==> config.mk <==
export PLATFORM = asap7
export DESIGN_NAME = mem_copy_master
export DESIGN_NICKNAME = d
export VERILOG_FILES = /design/src/rtl/mem_copy_master.sv
export SDC_FILE = /design/constraint.sdc
export NUM_CORES = 1
export LEC_CHECK = 0
export BUFFER_PORTS_ARGS = -buffer_cell BUFx2_ASAP7_75t_R
export CAP_MARGIN = 20
export CORE_AREA = 0.8 0.8 13.4 13.6
export CORNER = TC
export CTS_BUF_LIST = BUFx4_ASAP7_75t_R BUFx8_ASAP7_75t_R
export CTS_CLUSTER_SIZE = 8
export DETAILED_ROUTE_END_ITERATION = 12
export DIE_AREA = 0 0 14.2 14.4
export PLACE_DENSITY = 0.72
export SLEW_MARGIN = 20
export SYNTH_ARGS = -nofsm -noshare
export SYNTH_HDL_FRONTEND = slang
export SYNTH_SLANG_ARGS = --single-unit
==> constraint.sdc <==
# times in ps, capacitances in fF
create_clock -name clk -period 370 [get_ports clk]
set_input_delay 55.5 -clock clk [delete_from_list [all_inputs] [get_ports clk]]
set_output_delay 55.5 -clock clk [all_outputs]
set_load 10 [all_outputs]
==> src/rtl/mem_copy_master.sv <==
// ---------------------------------------------------------------------------
// mem_copy_master
//
// Purpose:
//   Bus master that copies `len` bytes from src_addr to dst_addr, one byte at
//   a time, through a single shared address/data bus.
//
//   Each byte takes three cycles:
//     RD  : present the source address with we=0.
//     CAP : capture the read data.
//     WR  : present the destination address and data with we=1.
//
//   If the decoder deasserts cs for an address that this block drives, the
//   transfer aborts, err is raised and done still pulses.
//
// Handshake:
//   start is a level sampled only in IDLE. An accepted start loads the
//   arguments, clears err and begins the copy. busy is high while a copy is
//   running. done pulses for one cycle when the copy ends, whether it ended
//   normally or aborted. A new start is taken only after done.
//
// Ports:
//   clk, rst       clock; asynchronous active-high reset
//   start          copy request (ignored unless IDLE)
//   src_addr       first source byte address
//   dst_addr       first destination byte address
//   len            number of bytes to copy (0 allowed)
//   busy           copy in progress
//   done           one-cycle end-of-transfer pulse
//   err            last transfer aborted on an unselected access
//   we             bus write enable
//   addr           bus address
//   din            bus write data
//   dout           bus read data, valid the cycle after addr with we=0
//   cs             decoder select for the current addr
//   fsm_state      current FSM state (IDLE=0, RD=1, CAP=2, WR=3, FIN=4)
// ---------------------------------------------------------------------------
module mem_copy_master #(
   parameter int ADDR_W = 16,
   parameter int DATA_W = 8
) (
   input  logic              clk,
   input  logic              rst,
   input  logic              start,
   input  logic [ADDR_W-1:0] src_addr,
   input  logic [ADDR_W-1:0] dst_addr,
   input  logic [7:0]        len,
   output logic              busy,
   output logic              done,
   output logic              err,
   output logic              we,
   output logic [ADDR_W-1:0] addr,
   output logic [DATA_W-1:0] din,
   input  logic [DATA_W-1:0] dout,
   input  logic              cs,
   output logic [2:0]        fsm_state
);

   typedef enum logic [2:0] {
      IDLE = 3'd0,
      RD   = 3'd1,
      CAP  = 3'd2,
      WR   = 3'd3,
      FIN  = 3'd4
   } state_t;

   state_t            state;
   logic [ADDR_W-1:0] src_ptr;
   logic [ADDR_W-1:0] dst_ptr;
   logic [7:0]        remaining;

   assign fsm_state = state;

   // All bus outputs are registered. Each output is loaded on the edge that
   // enters the state that needs it. din serves as the byte data register.
   always_ff @(posedge clk or posedge rst) begin
      if (rst) begin
         state     <= IDLE;
         busy      <= 1'b0;
         done      <= 1'b0;
         err       <= 1'b0;
         we        <= 1'b0;
         addr      <= '0;
         din       <= '0;
         src_ptr   <= '0;
         dst_ptr   <= '0;
         remaining <= '0;
      end else begin
         case (state)
            IDLE: begin
               if (start) begin
                  src_ptr   <= src_addr;
                  dst_ptr   <= dst_addr;
                  remaining <= len;
                  err       <= 1'b0;
                  if (len == 8'd0) begin
                     done  <= 1'b1;
                     state <= FIN;
                  end else begin
                     busy  <= 1'b1;
                     addr  <= src_addr;
                     we    <= 1'b0;
                     state <= RD;
                  end
               end
            end

            RD: begin
               if (!cs) begin
                  // Unmapped source: stop with addr held, and drive no
                  // further access.
                  err   <= 1'b1;
                  busy  <= 1'b0;
                  done  <= 1'b1;
                  state <= FIN;
               end else begin
                  state <= CAP;
               end
            end

            CAP: begin
               din   <= dout;
               addr  <= dst_ptr;
               we    <= 1'b1;
               state <= WR;
            end

            WR: begin
               we <= 1'b0;
               if (!cs) begin
                  err   <= 1'b1;
                  busy  <= 1'b0;
                  done  <= 1'b1;
                  state <= FIN;
               end else begin
                  // Pointers wrap naturally at 2^ADDR_W.
                  src_ptr   <= src_ptr + 1'b1;
                  dst_ptr   <= dst_ptr + 1'b1;
                  remaining <= remaining - 1'b1;
                  if (remaining > 8'd1) begin
                     addr  <= src_ptr + 1'b1;
                     state <= RD;
                  end else begin
                     busy  <= 1'b0;
                     done  <= 1'b1;
                     state <= FIN;
                  end
               end
            end

            FIN: begin
               done  <= 1'b0;
               state <= IDLE;
            end

            default: begin
               busy  <= 1'b0;
               done  <= 1'b0;
               we    <= 1'b0;
               state <= IDLE;
            end
         endcase
      end
   end

endmodule

-- Yosys cells after proc, flatten, opt, wreduce, memory -nomap -nowiden
Cells that the tools add are included.
- add/subtract/negate cells: 3
- magnitude comparators: 1
- equality and inequality tests: 12
- mux-type cells: 37
- bitwise gates (word level): 3
- reductions and logical operators: 14
- operators by type and width (kind ; count):
    2-to-1 mux 16 bit ; 8
    case mux 16 bit (2 select lines) ; 2
    case mux 16 bit (3 select lines) ; 1
    adder 16 x 1 -> 16 bit, second input constant ; 2
    2-to-1 mux 8 bit ; 2
    case mux 8 bit (2 select lines) ; 1
    2-to-1 mux 3 bit ; 5
    AND reduction 5 bit ; 3
    inequality test 2 bit, second input constant ; 7
    2-to-1 mux 1 bit ; 13
    case mux 3 bit (4 select lines) ; 1
    AND reduction 3 bit ; 3
    greater-than comparator 8 x 1 -> 1 bit, second input constant ; 1
    logical NOT 8 bit ; 1
    case mux 1 bit (4 select lines) ; 2
    subtractor 8 x 1 -> 8 bit, second input constant ; 1
    == test 3 x 2 -> 1 bit, second input constant ; 2
    OR reduction 2 bit ; 3
    nonzero test 2 bit ; 2
    == test 3 x 1 -> 1 bit, second input constant ; 1
    == test 3 bit, second input constant ; 1
    logical NOT 3 bit ; 1
    inequality test 3 bit, second input constant ; 1
    inverter 1 bit ; 3
    other kinds (3) ; 3
- register bits after elaboration: 71

-- Longest topological paths before layout
Gate-level depths: netlist of run 1.
- depth in word-level cells: 4
- gate-level depth with buffers: 10
- mapped depth without buffers: 6

-- Worst setup path after synthesis of run 1
No wires, ideal clock.
- path type: flip-flop to flip-flop
- from: register state[1] (netlist: fsm_state[1])
- to: register dst_ptr[10]
- data arrival time: 282.9 ps
- setup slack: 60.7 ps
- cell stages (with the launch flop): 10
- clock period less this slack: 309.3 ps
- path through: DFFASRHQNx1 > BUFx3 > INVx2 > AND3x1 > BUFx3 > BUFx6f > BUFx3 > OAI21x1 > AO21x1 > OAI21x1
- longest elaborated chain between the ends: 3
- RTL lines (what ; RTL line ; source):
    start: declaration ; 67 ; state_t state;
    start signal: assignment ; 78 ; state <= IDLE;
    start signal: assignment ; 98 ; state <= FIN;
    start signal: assignment ; 103 ; state <= RD;
    == test 3 x 2 -> 1 bit or logical NOT 3 bit (tied branches) ; 89 ; case (state)
    inequality test 2 bit (no source line) or nonzero test 2 bit (tied branches) ; n/a ;
    AND reduction 3 bit (no source line) ; n/a ;
    end signal: assignment ; 93 ; dst_ptr <= dst_addr;
    end signal: assignment ; 138 ; dst_ptr <= dst_ptr + 1'b1;
    end: declaration ; 69 ; logic [ADDR_W-1:0] dst_ptr;
Parallel ways exist; a longest one is shown, timed or not.
A chain may end at the register's enable or synchronous reset.

-- Final worst setup path of run 1
- from: register dst_ptr[1]
- to: register dst_ptr[15]
- longest elaborated chain between the ends: 3
- RTL lines (what ; RTL line ; source):
    adder 16 x 1 -> 16 bit ; 138 ;
    2-to-1 mux 16 bit ; 130 ; if (!cs) begin
    case mux 16 bit (2 select lines) ; 89 ;
No other way between the ends. The select of a mux whose other input is x is not followed.

==> results.py, run 1 <==
metrics = {
    "floorplan": {
        "io_pins": 83,
        "die_w_um": 14.2,
        "dieArea_um2": 204,
        "coreArea_um2": 160,
        "fp-row-count": 47,
        "start_util": 0.434,
        "die_y_um": 14.4,
    },
    "placement": {
        "hpwl_um": 1150,
        "dp_cells": 731,
        "place_congestion": 0.562,
        "numPortBuffers": 82,
    },
    "critical_path": {
        "cp_slowest_cell": "OR4x1",
        "start_kind": "flip-flop",
        "path_buf_inv": 0,
        "r2r_slack_ps": 35,
        "crit_chain": "OR4x1, OR4x1, OR3x1, OR5x1, AND3x1",
        "crit_top_cell": "OR4x1",
        "worstPathRequired_ps": 430,
        "rr_worst_depth": 5,
        "cp-end-kind": "flip-flop",
        "reg2reg_from": "dst_ptr[1]$_DFFE_PP0P_",
        "crit_fanout": 12,
        "crit_family": "simple AND/OR/NAND/NOR gates",
        "worstSetupPathType": "reg -> reg",
        "slowest_delay_ps": 80,
        "cp.arrival_ps": 395,
        "rr_endpoint": "dst_ptr[15]$_DFFE_PP0P_",
    },
    "finish": {
        "drive_above_1_share": 0.347,
        "area_delta_synth_final_pct": 16.3,
        "stdcell_count": 746,
        "multi_input_area_um2": 35.4,
        "num-nets-final": 700,
        "regArea_um2": 26.9,
        "diodes": 0,
        "fillers": 865,
    },
    "min_path": {
        "hold_end": "remaining[4]$_DFFE_PP0P_",
        "min_path_type": "in -> reg",
        "hold_start": "len[4]",
        "whs_path_depth": 3,
    },
    "logic_synthesis": {
        "seq_area_frac_synth": 0.389,
        "synth_flop_cell": "DFFASRHQNx1",
        "yosys-top-cells-count": "DFFASRHQNx1 (71), INVx1 (64), OA21x2 (49)",
        "yosysTopAreaCell": "DFFASRHQNx1",
        "syn-mean-instance-area_um2": 0.136,
        "synth_seq_cells": 71,
        "ys_types": 40,
        "synthArstFlopShare": 1.00,
        "synth_area_um2": 69.2,
        "netlist_top_cells_area": "DFFASRHQNx1 (39%), OA21x2 (7.2%), AO21x1 (5.1%)",
        "yosysWarnings": 1,
        "synthCells": 509,
        "synth.most_common_cell": "DFFASRHQNx1",
        "synth_top_area_frac": 0.389,
    },
    "clocking": {
        "cts_tree": "done",
        "hold_buffers": 0,
        "post-cts-setup-buffers": 0,
        "clk_pin_slew_ps": 23,
        "cts_max_level": 3,
        "cts_root_buf": "BUFx4",
        "cts.path.max_buffers": 2,
        "cts_sinks": 71,
        "clk_latency_ps": 64,
        "cts_buffers": 9,
        "ctsResizeCount": 0,
    },
    "power_and_ir_drop": {
        "p_int_uw": 853,
        "pwr-share-clk": 0.086,
        "pwr-share-comb": 0.601,
        "seqPwrFrac": 0.312,
        "ir_worst_vdd_v": 0.00394,
        "leakagePower_uw": 0.0535,
        "powerDensity_nw_per_um2": 20200,
        "switchingPower_uw": 774,
        "swShare": 0.476,
    },
    "routing": {
        "wire_per_inst_um": 2.12,
        "drtIter0Drc": 151,
        "first_pass_iters": 4,
        "vias_per_cell": 7.33,
        "routed_wl_um": 1580,
        "ant_nets": 0,
        "vias": 5470,
        "remaining_drc_errors": 0,
    },
    "global_route": {
        "grt_pass1_vias": 5024,
        "grt_max_degree": 72,
        "gr-total-overflow": 0,
        "grt_use_total": 0.0965,
        "grt_pass1_wl_um": 2510,
    },
    "sta": {
        "slew_viol_final": 0,
        "post-route-min-period_ps": 335,
        "clock_skew_ps": 3.91,
        "holdWs_ps": 12.1,
        "hold_viol": 0,
        "setup_viol_count_final": 0,
        "worstMarginPinSlew_ps": 132,
        "maxSlewHeadroom": 0.588,
        "finalCritPeriodShare": 0.905,
        "maxClockFrequency_mhz": 2990,
        "setup-tns-final_ps": 0,
        "rsz0062_at_grt": "no",
    },
    "run_status": {
        "status": "completed",
    },
    "job": {
        "maxCapViolations": 0,
    },
}
-- power groups by stage --
stage / Clock (µW) / Combinational [µW] / Sequential, µW
6_report: 141 / 979 / 508
5_1_grt: 150 / 1020 / 516
4_1_cts: 142 / 978 / 507
3_5_place_dp: 0 / 975 / 514
3_3_place_gp: 0 / 964 / 511
2_1_floorplan: 0 / 887 / 490
-- cells by family (layout without fill, tap and decap cells) --
family | Yosys count | in the layout | synth area share
AO/OA/AOI/OAI | 192 | 192 | 0.318
other | 1 | 71 | 0.000632
flip-flops | 71 | 71 | 0.389
AND/OR/NAND/NOR | 128 | 128 | 0.173
buffers and inverters | 108 | 181 | 0.0988
XOR/XNOR | 9 | 9 | 0.0208
-- state kept, by name (all words and copies together) (netlist names) --
name / flops
busy: 1
addr: 16
err: 1
fsm_state: 3
we: 1
src_ptr: 16
remaining: 8
dst_ptr: 16
done: 1
din: 8
-- per-stage QoR --
stage	setup WS (ps)	area [µm²]	util	power [µW]
CTS	37.0	80.5	0.504	1630
finish	35.1	80.5	0.504	1630
global placement	45.9	79.0	0.495	1470
floorplan	60.7	72.3	-	1380
global route	25.8	80.5	0.504	1680
detailed placement	41.4	79.0	0.495	1490
-- area by class of cell --
type / count / share of cell area
Tie cell: 71 / 0.0386
Clock buffer: 11 / 0.0149
Tap cell: 94 / 0.0341
Multi-Input combinational cell: 329 / 0.440
Inverter: 68 / 0.0386
Sequential cell: 71 / 0.334
Timing Repair Buffer: 98 / 0.0960
Clock inverter: 4 / 0.00326
-- layout by cell type (no fill, tap or decap), types with 5 or more instances in the layout --
cell type | synthesis | routed
OA21x2 | 49 | 49
NOR2x1 | 12 | 12
OR5x1 | 6 | 6
AND2x2 | 12 | 12
NAND2x1 | 16 | 16
AND4x1 | 6 | 6
BUFx2 | 23 | 82
AOI21x1 | 27 | 27
OR3x1 | 24 | 24
XNOR2x2 | 8 | 8
AO21x1 | 40 | 40
OR2x2 | 10 | 10
DFFASRHQNx1 | 71 | 71
OA211x2 | 16 | 16
OAI21x1 | 10 | 10
OAI22x1 | 11 | 11
INVx1 | 64 | 63
BUFx3 | 8 | 11
INVx2 | 2 | 5
AO32x1 | 16 | 16
AND3x1 | 23 | 23
BUFx4 | 0 | 10
OA31x2 | 5 | 5
OR4x1 | 14 | 14
TIEHIx1 | 1 | 71
-- worst register-to-register path: cells and delay by family (launching register included) --
family           cells  stage delay, ps
flip-flops           1              76
AND/OR/NAND/NOR      5             256
-- worst max path at each step --
stage | start | endpoint | slack (ps) | depth (start not counted)
after CTS | dst_ptr[1]$_DFFE_PP0P_ | dst_ptr[15]$_DFFE_PP0P_ | 37 | 5
after detailed placement | dst_ptr[1]$_DFFE_PP0P_ | dst_ptr[15]$_DFFE_PP0P_ | 41 | 5
after global routing | fsm_state[0]$_DFFE_PP0P_ | addr[1]$_DFFE_PP0P_ | 26 | 6
after floorplan | fsm_state[1]$_DFFE_PP0P_ | dst_ptr[10]$_DFFE_PP0P_ | 61 | 9
after global placement | dst_ptr[1]$_DFFE_PP0P_ | dst_ptr[15]$_DFFE_PP0P_ | 46 | 5
final | dst_ptr[1]$_DFFE_PP0P_ | dst_ptr[15]$_DFFE_PP0P_ | 35 | 5
-- routing by layer --
layer / GRT usage / vias up / wire length [µm] / share of wire
M1: - / 2017 / - / -
M2: 0.233 / 2992 / 577 / 0.37
M3: 0.189 / 399 / 778 / 0.49
M4: 0.0179 / 62 / 163 / 0.10
M5: 0.0339 / 0 / 60 / 0.038
M6: 0 / 0 / 0 / 0
M7: 0 / - / 0 / 0
No activity file was read; power rests on OpenSTA's default activity.
==> run 2, diff against run 1 <==
--- a/config.mk
+++ b/config.mk
@@ -5,15 +5,16 @@
 export SDC_FILE = /design/constraint.sdc
 export NUM_CORES = 1
 export LEC_CHECK = 0
+export ABC_AREA = 1
 export BUFFER_PORTS_ARGS = -buffer_cell BUFx2_ASAP7_75t_R
 export CAP_MARGIN = 20
-export CORE_AREA = 0.8 0.8 13.4 13.6
+export CORE_AREA = 0.8 0.8 13.7 13.9
 export CORNER = TC
 export CTS_BUF_LIST = BUFx4_ASAP7_75t_R BUFx8_ASAP7_75t_R
 export CTS_CLUSTER_SIZE = 8
 export DETAILED_ROUTE_END_ITERATION = 12
-export DIE_AREA = 0 0 14.2 14.4
-export PLACE_DENSITY = 0.72
+export DIE_AREA = 0 0 14.5 14.7
+export PLACE_DENSITY = 0.67
 export SLEW_MARGIN = 20
 export SYNTH_ARGS = -nofsm -noshare
 export SYNTH_HDL_FRONTEND = slang
==> run 2 against run 1 <==
  * Worst setup slack gained 11 ps
  * Maximum frequency grew 3.4%
  * Clock-buffer cell count grew 4
  * Cell area grew 6.6%
  * Clock skew grew 0.17 ps
  * Power grew 5.9%
  * Critical path type unchanged
  * Register-to-register slack gained 11 ps
  * Largest power group unchanged
  * Die area grew 4.2%
==> results.py, run 2 <==
metrics = {
    "sta": {
        "slew_viol_final": 0,
        "maxSlewHeadroom": 0.544,
        "hold_viol": 0,
        "finalCritPeriodShare": 0.875,
        "rsz0062_at_grt": "no",
        "post-route-min-period_ps": 324,
        "setup_viol_count_final": 0,
        "holdWs_ps": 9.73,
        "worstMarginPinSlew_ps": 146,
        "setup-tns-final_ps": 0,
        "clock_skew_ps": 4.09,
        "maxClockFrequency_mhz": 3090,
    },
    "critical_path": {
        "worstSetupPathType": "reg -> reg",
        "worstPathRequired_ps": 416,
        "crit_fanout": 38,
        "path_buf_inv": 2,
        "slowest_delay_ps": 79,
        "cp-end-kind": "flip-flop",
        "cp.arrival_ps": 370,
        "crit_chain": "INVx3, NAND2x2, NOR2x2, NAND2x2, NAND2x1, BUFx6f, NAND2x1, AND2x2, AOI21x1",
        "start_kind": "flip-flop",
        "cp_slowest_cell": "DFFASRHQNx1",
        "crit_family": "simple AND/OR/NAND/NOR gates",
    },
    "logic_synthesis": {
        "synthCells": 577,
        "synthAdderAreaFrac": 0,
        "netlist_top_cells_area": "DFFASRHQNx1 (37%), NAND2x1 (12%), NOR2x1 (8.8%)",
        "synth_xor_area_frac": 0,
        "synth_comb_area_leader": "simple AND/OR/NAND/NOR gates",
        "seq_area_frac_synth": 0.369,
        "syn-mean-instance-area_um2": 0.126,
        "synth_flop_cell": "DFFASRHQNx1",
        "synth_seq_cells": 71,
        "yosysTopAreaCell": "DFFASRHQNx1",
        "synthArstFlopShare": 1.00,
        "synthSimpleGateAreaFrac": 0.281,
        "ys_types": 29,
        "yosysWarnings": 1,
        "yosys-top-cells-count": "NAND2x1 (99), INVx1 (85), NOR2x1 (73)",
        "synth_compound_area_frac": 0.273,
        "synth_area_um2": 72.9,
        "synth.most_common_cell": "NAND2x1",
        "synth_top_area_frac": 0.369,
    },
    "clocking": {
        "hold_buffers": 0,
        "clk_latency_ps": 64,
        "clk_pin_slew_ps": 22,
        "cts_sinks": 71,
        "ctsResizeCount": 0,
        "cts_buffers": 9,
        "cts_root_buf": "BUFx4",
        "post-cts-setup-buffers": 0,
        "cts_tree": "done",
        "cts.path.max_buffers": 2,
        "cts_max_level": 3,
    },
    "job": {
        "maxCapViolations": 0,
    },
    "power_and_ir_drop": {
        "p_int_uw": 817,
        "powerDensity_nw_per_um2": 20100,
        "pwr-share-comb": 0.620,
        "seqPwrFrac": 0.287,
        "leakagePower_uw": 0.0539,
        "ir_worst_vdd_v": 0.00541,
        "switchingPower_uw": 906,
        "pwr-share-clk": 0.093,
        "power_uw": 1720,
        "swShare": 0.526,
    },
    "finish": {
        "num-nets-final": 779,
        "fillers": 930,
        "area_delta_synth_final_pct": 17.6,
        "regArea_um2": 26.9,
        "top_regs": "addr: 16 flops, dst_ptr: 16 flops, src_ptr: 16 flops",
        "multi_input_area_um2": 40.3,
        "diodes": 0,
        "mostFrequentLayoutCell": "NAND2x1",
        "drive_above_1_share": 0.208,
        "final_cell_mix": "NAND2x1 (99), INVx1 (84), BUFx2 (82), NOR2x1 (73)",
    },
    "routing": {
        "remaining_drc_errors": 0,
        "wire_per_inst_um": 1.80,
        "vias": 5316,
        "ant_nets": 0,
        "drtIter0Drc": 130,
        "first_pass_iters": 2,
        "vias_per_cell": 6.43,
        "routed_wl_um": 1490,
    },
    "floorplan": {
        "die_w_um": 14.5,
        "start_util": 0.438,
        "coreArea_um2": 167,
        "fp-row-count": 48,
        "die_y_um": 14.7,
        "io_pins": 83,
        "dieArea_um2": 213,
    },
    "global_route": {
        "grt_max_degree": 43,
        "grt_pass1_vias": 5159,
        "gr-total-overflow": 0,
        "grt_pass1_wl_um": 2410,
        "grt_use_total": 0.0892,
    },
    "placement": {
        "numPortBuffers": 82,
        "hpwl_um": 1140,
        "place_congestion": 0.564,
    },
    "run_status": {
        "status": "completed",
    },
    "min_path": {
        "min_path_type": "in -> reg",
    },
}
[run 2: changes by cell type after synthesis, sizes merged, moves of 16 or more]
| cell | previous run | this run |
|---|---|---|
| OA21 | 49 | 11 |
| NAND2 | 16 | 101 |
| BUF | 40 | 22 |
| OR3 | 24 | 3 |
| INV | 68 | 87 |
| AOI22 | 3 | 19 |
| AOI21 | 27 | 47 |
| NOR2 | 12 | 75 |
| OAI21 | 10 | 53 |
[run 2: cells by family after synthesis]
family | count (synthesis)
buffers and inverters | 109
other | 1
and+or+nand+nor | 223
AOI/OAI and AO/OA | 173
DFF | 71
[run 2: worst paths after layout]
check | startpoint | end | slack, ps | cells after the start
worst max-delay path | fsm_state[1]$_DFFE_PP0P_ | dst_ptr[8]$_DFFE_PP0P_ | 46 | 9
worst min-delay path | dout[6] | din[6]$_DFFE_PP0P_ | 10 | 2
worst min register to register | dst_ptr[6]$_DFFE_PP0P_ | dst_ptr[6]$_DFFE_PP0P_ | 59 | 1
worst max register to register | fsm_state[1]$_DFFE_PP0P_ | dst_ptr[8]$_DFFE_PP0P_ | 46 | 9
max in group asynchronous | rst | src_ptr[9]$_DFFE_PP0P_ | 246 | 3
min in group asynchronous | rst | done$_DFFE_PP0P_ | 19 | 2
[run 2: power groups by stage]
stage | Sequential [µW] | Combinational (µW) | Clock, µW
CTS | 495 | 1070 | 162
global route | 503 | 1120 | 170
global placement | 499 | 1060 | 0
finish | 495 | 1070 | 160
detailed placement | 502 | 1070 | 0
floorplan | 489 | 940 | 0
[run 2: worst register-to-register path, delay by kind of cell, from the launching register on]
family	cells	stage delay, ps
compound gates	1	12
simple gates	6	151
buf+inv	2	64
flops	1	79
[run 2: stage by stage]
step                      setup WS, ps  std cells  utilization  cell area (µm²)
final                             46.2        827        0.515             85.8
after global routing              38.8        827        0.515             85.8
after CTS                         52.9        827        0.515             85.8
after detailed placement          53.1        812        0.504             84.0
after global placement            62.8        812        0.504             84.0
after floorplan                   17.5        647            -             76.0
[run 2: area by class of cell]
| type | count | area share |
|---|---|---|
| inverters | 87 | 0.0450 |
| multi-input cells | 396 | 0.470 |
| repair buffers | 91 | 0.0816 |
| well taps | 96 | 0.0326 |
| flip-flops and latches | 71 | 0.314 |
| tie cells | 71 | 0.0362 |
| clock buffers | 15 | 0.0204 |
[run 2: per-layer routing]
metal  global-route usage  wire length [µm]  vias up
M2                  0.203               597     2947
M6                      0                 0        0
M7                      0                 0        -
M3                  0.178               722      241
M5                 0.0268                49        0
M4                 0.0286               119       52
M1                      -                 -     2076
